## src/rtl/fft_pkg.sv

```systemverilog
// rtl/fft_pkg.sv - shared constants and state encoding for the FFT stage sequencer
package fft_pkg;
    localparam int LOG2N   = 8;
    localparam int N       = 1 << LOG2N;
    localparam int BF_LAT  = 3;
    localparam int STAGE_W = 4;
    localparam int CNT_W   = $clog2(BF_LAT + 2);

    typedef enum logic [2:0] {
        ST_IDLE  = 3'd0,
        ST_GAP   = 3'd1,
        ST_RUN   = 3'd2,
        ST_DRAIN = 3'd3,
        ST_FIN   = 3'd4
    } state_t;

    typedef logic [STAGE_W-1:0] stage_t;
endpackage

```

## src/rtl/fft_stage_ctrl_if.sv

```systemverilog
// rtl/fft_stage_ctrl_if.sv - control/generator signal bundle of the FFT stage sequencer
interface fft_stage_ctrl_if;
    import fft_pkg::*;

    logic   start;
    logic   abort;
    logic   agen_done;
    logic   agen_en;
    stage_t stage;
    logic   rd_valid;
    logic   bf_we;
    logic   bank_sel;
    logic   busy;
    logic   done;

    modport master (
        input  start, abort, agen_done,
        output agen_en, stage, rd_valid, bf_we, bank_sel, busy, done
    );

    modport slave (
        output start, abort, agen_done,
        input  agen_en, stage, rd_valid, bf_we, bank_sel, busy, done
    );
endinterface

```

## src/rtl/fft_valid_delay.sv

```systemverilog
// rtl/fft_valid_delay.sv - DEPTH-cycle valid shift register with synchronous clear
module fft_valid_delay #(
    parameter int DEPTH = 3
) (
    input  logic clk,
    input  logic rst,
    input  logic clr,
    input  logic din,
    output logic dout
);
    logic [DEPTH-1:0] sr_q;
    logic [DEPTH-1:0] sr_d;

    always_comb begin
        sr_d = (sr_q << 1) | DEPTH'(din);
        if (clr) begin
            sr_d = '0;
        end
    end

    always_ff @(posedge clk) begin
        if (rst) begin
            sr_q <= '0;
        end else begin
            sr_q <= sr_d;
        end
    end

    assign dout = sr_q[DEPTH-1];
endmodule

```

## src/rtl/fft_stage_ctrl.sv

```systemverilog
// rtl/fft_stage_ctrl.sv - steps the butterfly address generator through all FFT stages
module fft_stage_ctrl
    import fft_pkg::*;
(
    input  logic             clk,
    input  logic             rst,
    fft_stage_ctrl_if.master bus
);
    state_t           state_q, state_d;
    stage_t           stage_q, stage_d;
    logic             bank_q, bank_d;
    logic [CNT_W-1:0] cnt_q, cnt_d;
    logic             rd_valid_q, rd_valid_d;

    always_ff @(posedge clk) begin
        if (rst) begin
            state_q    <= ST_IDLE;
            stage_q    <= STAGE_W'(1);
            bank_q     <= 1'b0;
            cnt_q      <= '0;
            rd_valid_q <= 1'b0;
        end else begin
            state_q    <= state_d;
            stage_q    <= stage_d;
            bank_q     <= bank_d;
            cnt_q      <= cnt_d;
            rd_valid_q <= rd_valid_d;
        end
    end

    always_comb begin
        state_d    = state_q;
        stage_d    = stage_q;
        bank_d     = bank_q;
        cnt_d      = cnt_q;
        rd_valid_d = 1'b0;
        case (state_q)
            ST_IDLE: begin
                if (bus.start) begin
                    state_d = ST_GAP;
                    stage_d = STAGE_W'(1);
                    bank_d  = 1'b0;
                end
            end
            ST_GAP: begin
                state_d = ST_RUN;
            end
            ST_RUN: begin
                rd_valid_d = ~bus.agen_done;
                if (bus.agen_done) begin
                    state_d = ST_DRAIN;
                    cnt_d   = CNT_W'(BF_LAT + 1);
                end
            end
            ST_DRAIN: begin
                if (cnt_q == '0) begin
                    if (stage_q == STAGE_W'(LOG2N)) begin
                        state_d = ST_FIN;
                    end else begin
                        state_d = ST_GAP;
                        stage_d = stage_q + STAGE_W'(1);
                        bank_d  = ~bank_q;
                    end
                end else begin
                    cnt_d = cnt_q - CNT_W'(1);
                end
            end
            ST_FIN: begin
                state_d = ST_IDLE;
                bank_d  = ~bank_q;
            end
            default: begin
                state_d = ST_IDLE;
            end
        endcase
        // Abort wins over every transition; the bank in use is kept for inspection.
        if (bus.abort) begin
            state_d    = ST_IDLE;
            stage_d    = stage_q;
            bank_d     = bank_q;
            cnt_d      = '0;
            rd_valid_d = 1'b0;
        end
    end

    fft_valid_delay #(
        .DEPTH (BF_LAT)
    ) u_we_delay (
        .clk  (clk),
        .rst  (rst),
        .clr  (bus.abort),
        .din  (rd_valid_q),
        .dout (bus.bf_we)
    );

    assign bus.agen_en  = (state_q == ST_RUN);
    assign bus.busy     = (state_q != ST_IDLE);
    assign bus.done     = (state_q == ST_FIN);
    assign bus.stage    = stage_q;
    assign bus.bank_sel = bank_q;
    assign bus.rd_valid = rd_valid_q;
endmodule

```

## src/flat_wrapper.sv

```systemverilog
// flat-port wrapper written by rule: the top's interface ports become plain ports
module fft_stage_ctrl_flat import fft_pkg::*;
  (clk, rst, bus_start, bus_abort, bus_agen_done, bus_agen_en, bus_stage, bus_rd_valid, bus_bf_we, bus_bank_sel, bus_busy, bus_done);
  fft_stage_ctrl_if bus_i ();
  input  logic clk;
  input  logic rst;
  input wire logic [$bits(bus_i.start)-1:0] bus_start;
  input wire logic [$bits(bus_i.abort)-1:0] bus_abort;
  input wire logic [$bits(bus_i.agen_done)-1:0] bus_agen_done;
  output wire logic [$bits(bus_i.agen_en)-1:0] bus_agen_en;
  output wire logic [$bits(bus_i.stage)-1:0] bus_stage;
  output wire logic [$bits(bus_i.rd_valid)-1:0] bus_rd_valid;
  output wire logic [$bits(bus_i.bf_we)-1:0] bus_bf_we;
  output wire logic [$bits(bus_i.bank_sel)-1:0] bus_bank_sel;
  output wire logic [$bits(bus_i.busy)-1:0] bus_busy;
  output wire logic [$bits(bus_i.done)-1:0] bus_done;
  assign bus_i.start = bus_start;
  assign bus_i.abort = bus_abort;
  assign bus_i.agen_done = bus_agen_done;
  assign bus_agen_en = bus_i.agen_en;
  assign bus_stage = bus_i.stage;
  assign bus_rd_valid = bus_i.rd_valid;
  assign bus_bf_we = bus_i.bf_we;
  assign bus_bank_sel = bus_i.bank_sel;
  assign bus_busy = bus_i.busy;
  assign bus_done = bus_i.done;
  fft_stage_ctrl u_core (.clk(clk), .rst(rst), .bus(bus_i));
endmodule
```

## config.mk

```make
export PLATFORM = ihp-sg13g2
export DESIGN_NAME = fft_stage_ctrl_flat
export DESIGN_NICKNAME = d
export VERILOG_FILES = /design/src/rtl/fft_pkg.sv /design/src/rtl/fft_stage_ctrl_if.sv /design/src/rtl/fft_valid_delay.sv /design/src/rtl/fft_stage_ctrl.sv /design/src/flat_wrapper.sv
export SDC_FILE = /design/constraint.sdc
export NUM_CORES = 1
export LEC_CHECK = 0
export BUFFER_PORTS_ARGS = -buffer_cell sg13g2_buf_1
export CAP_MARGIN = 20
export CORE_AREA = 18 18 81 84
export DETAILED_ROUTE_END_ITERATION = 10
export DIE_AREA = 0 0 99 102
export PLACE_DENSITY = 0.71
export SLEW_MARGIN = 20
export SYNTH_ARGS = -nofsm -noshare
export SYNTH_HDL_FRONTEND = slang
export SYNTH_HIERARCHICAL = 1
export SYNTH_SLANG_ARGS = --single-unit
export TNS_END_PERCENT = 50
```

## constraint.sdc

```tcl
create_clock -name clk -period 1.3 [get_ports clk]
set_input_delay 0.26 -clock clk [delete_from_list [all_inputs] [get_ports clk]]
set_output_delay 0.26 -clock clk [all_outputs]
set_load 0.01 [all_outputs]
```

Word-level counts from Yosys, hierarchy flattened
Cells that the tools add are included.

operators by class
  equal/unequal tests = 10
  reduce and logical (&&, ||, !) cells = 12
  div/mod/pow operators = 0
  multiply operators = 0
  muxes and demuxes = 16
  bitwise operators = 5
  add/subtract/negate cells = 2
  $lt $le $gt $ge = 0
  shift-type cells = 0

operators with widths
  cell                                                   number
  2-to-1 mux 3 bit                                       6
  2-to-1 mux 4 bit                                       3
  one-hot mux 3 bit (4 select lines)                     1
  AND reduction 5 bit                                    2
  inequality test 2 bit, second input constant           4
  one-hot mux 4 bit (2 select lines)                     1
  == test 3 x 2 -> 1 bit, second input constant          2
  zero test 3 bit                                        2
  one-hot mux 3 bit (2 select lines)                     1
  AND reduction 3 bit                                    2
  nonzero test 3 bit                                     2
  adder 4 x 1 -> 4 bit, second input constant            1
  == test 4 bit, second input constant                   1
  NOT 1 bit                                              4
  nonzero test 2 bit                                     2
  == test 3 x 1 -> 1 bit, second input constant          1
  == test 3 bit, second input constant                   1
  2-to-1 mux 1 bit                                       3
  bitwise OR 3 x 1 -> 3 bit                              1
  one-hot mux 1 bit (3 select lines)                     1
  OR reduction 3 bit                                     1
  subtractor 3 x 1 -> 3 bit, second input constant       1
  inequality test 2 x 1 -> 1 bit, second input constant  1
  OR reduction 2 bit                                     1

word-level totals
  register bits = 15
  input bits = 5
  memories = 0
  bits in writable memories = 0
  memory bits (read-only) = 0
  word-level logic and storage cells = 51
  output and inout bits = 10
  latch bits = 0

Logic depth before layout (Yosys ltp)
  word-level depth = 4
  mapped depth = 5
  mapped depth without buffers = 4

Modules after synthesis
The synthesis kept the hierarchy.

modules (own cells, without submodules)
  module           seq. area each (um2)  cells an instance  instances  area an instance (um2)
  fft_stage_ctrl   587.9                 86                 1          1,324.5
  fft_valid_delay  147.0                 8                  1          192.3

Least setup slack after synthesis
No wires, ideal clock.

  path type = reg-to-reg
  start = register u_core.state_q[1]
  end = register u_core.stage_q[0], in the netlist u_core/bus.stage[0]
  path buffers = 1
  period minus slack after synthesis = 0.908 ns
  stages on the path, launching flop included = 6
  data required time = 1.181 ns
  slack = 0.392 ns
  library setup time = 0.119 ns
  arrival = 0.789 ns
  cell sequence = dfrbpq_1 > nand3b_1 > buf_4 > or3_1 > a21o_1 > a21o_1

on the way
  word-level cells in the longest chain between the ends = 3
  elaborated cells between the ends (all ways) = 8
  those cells by class = eq/ne (4); mux (1); reduce/logical (3)

RTL lines
  what                                                           line                  RTL
  start: declaration                                             fft_stage_ctrl.sv:9   state_t state_q, state_d;
  start signal: assignment                                       fft_stage_ctrl.sv:23  state_q <= state_d;
  == test 3 x 2 -> 1 bit or zero test 3 bit (tied branches)      fft_stage_ctrl.sv:37  case (state_q)
  inequality test 2 bit (no line), or another cell as far along  -
  AND reduction 5 bit (no line)                                  -
  end signal: assignment                                         fft_stage_ctrl.sv:24  stage_q <= stage_d;
  end: declaration                                               fft_stage_ctrl.sv:10  stage_t stage_q, stage_d;

Several ways; a longest one is shown, not always the timed one.
A chain may end at the register's enable or synchronous reset.

Worst setup path after layout
  start = register u_core.state_q[1]
  end = output bus_agen_en

on the way
  word-level cells in the longest chain between the ends = 1

RTL lines
  what                    line                  RTL
  == test 3 x 2 -> 1 bit  fft_stage_ctrl.sv:96  assign bus.agen_en = (state_q == ST_RUN);
  end: declaration        flat_wrapper.sv:10    output wire logic [$bits(bus_i.agen_en)-1:0] bus_agen_en;

Every way passes these cells.

==> key figures <==
Outcome
  – Status: complete, no violations

Worst setup path
  – Maximum fanout along the worst path: 7
  – Cells on worst reg2reg path: 5
  – FF-to-FF setup slack: 0.21 ns
  – Start of the worst register-to-register path: u_core/state_q[1]$_SDFFE_PP0P_
  – Crit Reg-Reg Endpoint: u_core/cnt_q[1]$_SDFFE_PP0P_
  – Crit path DAT: 0.83 ns
  – Startpoint Class: flip-flop
  – Kind of critical path: flip-flop to output port
  – Worst EP required: 1.04 ns
  – Worst Setup End Kind: output port

Drt
  – Routed wl Metal4: 53 um
  – Routed wire length: 2.50 mm
  – Metal2 wire length: 1.35 mm
  – DRT antenna net count: 0
  – Drt first pass iters: 4
  – # DRC: 0
  – Metal3 WL post-DR: 1.10 mm
  – DRT iter0 DRCs: 51
  – DR vias/cell: 5.73
  – Routed WL per cell: 19.7 um
  – Vias post-DR: 728

Logic synthesis
  – FF+latch count, synth: 15
  – Cell Area, Synth: 1520 um2
  – Yosys warns: 5
  – Post-Synthesis Cells: 94
  – Syn_area_per_cell: 16.1 um2
  – Register area share after synthesis: 0.484
  – Cell variety after synth: 24

Clocking
  – Root Driver: buf_2
  – Post-cts resize count: 0
  – Post CTS Setup Buffer Count: 0
  – Clock Path Buffers: 2
  – Hold-fix buffers, CTS: 0
  – CTS tree: built
  – CTS Buf Count: 5
  – Skew-Pair Late Insertion Delay: 0.18 ns
  – Htree depth: 2
  – Clk sinks: 15
  – Worst-path clk slew: 0.05 ns

STA
  – Period minus WS final: 1.09 ns
  – RSZ-0062 raised after global routing: false
  – Crit share post-route: 0.837
  – Max-slew violations: 0
  – Slew at the pin closest to its max-slew limit: 0.214 ns
  – Max-fanout violation count: 0
  – Clk_skew: 0.00431 ns
  – Slew HR: 0.915
  – Final setup fails: 0
  – TNS Setup: 0 ns
  – Fin worst setup slack: 0.212 ns
  – Hold Violations, Final: 0
  – F_max: 919 MHz

Final layout
  – Diode count: 0
  – Most common cell after layout, fill and taps aside: buf_1
  – Most frequent cells in the layout: buf_1 (17), dfrbpq_1 (15), tiehi (15), and2_1 (9), a21oi_1 (9)
  – Final core occ: 0.436
  – Layout cell share with drive strength beyond 1: 0.0787
  – P&R area growth vs syn: 15.3%
  – Nets: 133

GRT
  – Vias in the first global route: 693
  – First-pass GRT wire length: 4.18 mm
  – Grt Metal3 use: 0.0580
  – Pin count of the biggest net entering global routing: 9
  – Metal2 GRT Util: 0.102
  – Initial antenna violation count: 0
  – Most used routing layer: Metal2
  – Metal4 track utilization from global routing: 0
  – GRT Resource Usage Total: 0.0388
  – Grt ovf: 0

Placed design
  – Routability cong.: 0.482
  – Setup WS pre-CTS: 0.225 ns
  – IO Port Bufs: 14
  – Final HPWL DP: 1.94 mm

Die
  – # rows: 17
  – IO Count: 15
  – Core ar.: 4010 um2
  – # Taps: 0
  – DIE WIDTH: 99 um
  – Die area: 10,100 um2
  – Starting Density: 0.378
  – Height of the die: 102 um

Hold path
  – Hold path depth: 2
  – Worst Hold Class: primary input to flip-flop
  – Hold_sp: bus_agen_done
  – Hold endpoint: u_core/bus.rd_valid$_SDFF_PP0_

Power
  – Maximum VDD drop: 2760 uV
  – Cell area power density: 485 nW/um2
  – Leakage: 145 nW

Flow run
  – Maxcap violations: 0
synthesized netlist by cell type, drive strengths merged:
cell | instances | area share
nor3 | 8 | 0.057
nand2b | 4 | 0.024
nand4 | 1 | 0.0072
nor2b | 2 | 0.012
nand3b | 2 | 0.017
buf | 3 | 0.024
nor2 | 7 | 0.038
a21o | 5 | 0.042
or2 | 3 | 0.018
tiehi | 2 | 0.0096
inv | 7 | 0.025
nand3 | 1 | 0.0060
a21oi | 9 | 0.054
and2 | 9 | 0.054
nor4 | 6 | 0.043
or3 | 2 | 0.017
mux2 | 1 | 0.013
o21ai | 3 | 0.018
and3 | 1 | 0.0084
dfrbpq | 15 | 0.48
a221oi | 3 | 0.029
per-stage QoR:
stage	instance area (um2)	std cells	power (mW)	hold WS, ns
4_1_cts	1750	127	0.854	0.243
5_1_grt	1750	127	0.882	0.232
3_3_place_gp	1700	121	0.669	0.250
3_5_place_dp	1700	121	0.670	0.252
2_1_floorplan	1610	107	0.657	0.244
6_report	1750	127	0.848	0.252
critical path: stages (launching register included):
cell      delay (ns)
dfrbpq_1        0.26
inv_1           0.06
nor3_1          0.18
buf_1           0.15
layer usage:
metal	vias up	share of wire
Metal5	-	0
Metal4	0	0.021
Metal3	16	0.44
Metal2	318	0.54
Metal1	394	-
layout make-up:
class / instances / area, um2
clock buffers: 5 / 45.4
clock inverters: 1 / 5.44
fillers: 254 / 2260
inverters: 7 / 38.1
multi-input cells: 67 / 693
flip-flops and latches: 15 / 735
tie cells: 15 / 109
repair buffers: 17 / 123
sequential cells by signal, summed over array words and instances, names as in the netlist:
register,count
u_core/bus.bank_sel,1
u_core/bus.rd_valid,1
u_core/bus.stage,4
u_core/cnt_q,3
u_core/state_q,3
u_core/u_we_delay/sr_q,3
report_power, final:
group,internal (mW),switching [mW]
Sequential,0.620,0.00307
Combinational,0.0137,0.0245
Clock,0.0783,0.108
Total,0.713,0.135
cells by family after synthesis:
group,share of synthesized area
flops,0.484
compound gates,0.142
simple gates,0.301
buf+inv,0.0490
mux,0.0132
other cells,0.00957
worst max-delay path by stage:
stage               cells after the start  slack [ns]                                to                            from
finish                                  3        0.21                       bus_agen_en  u_core/state_q[1]$_SDFFE_PP0P_
global route                            5        0.12      u_core/cnt_q[1]$_SDFFE_PP0P_  u_core/state_q[0]$_SDFFE_PP0P_
CTS                                     3        0.19                       bus_agen_en  u_core/state_q[1]$_SDFFE_PP0P_
detailed placement                      5        0.23  u_core/bus.stage[3]$_SDFFE_PP0P_                       bus_abort
global placement                        5        0.27  u_core/bus.stage[3]$_SDFFE_PP0P_                             rst
floorplan                               5        0.39  u_core/bus.stage[0]$_SDFFE_PP1P_  u_core/state_q[1]$_SDFFE_PP0P_
(Power assumes the default switching activity.)
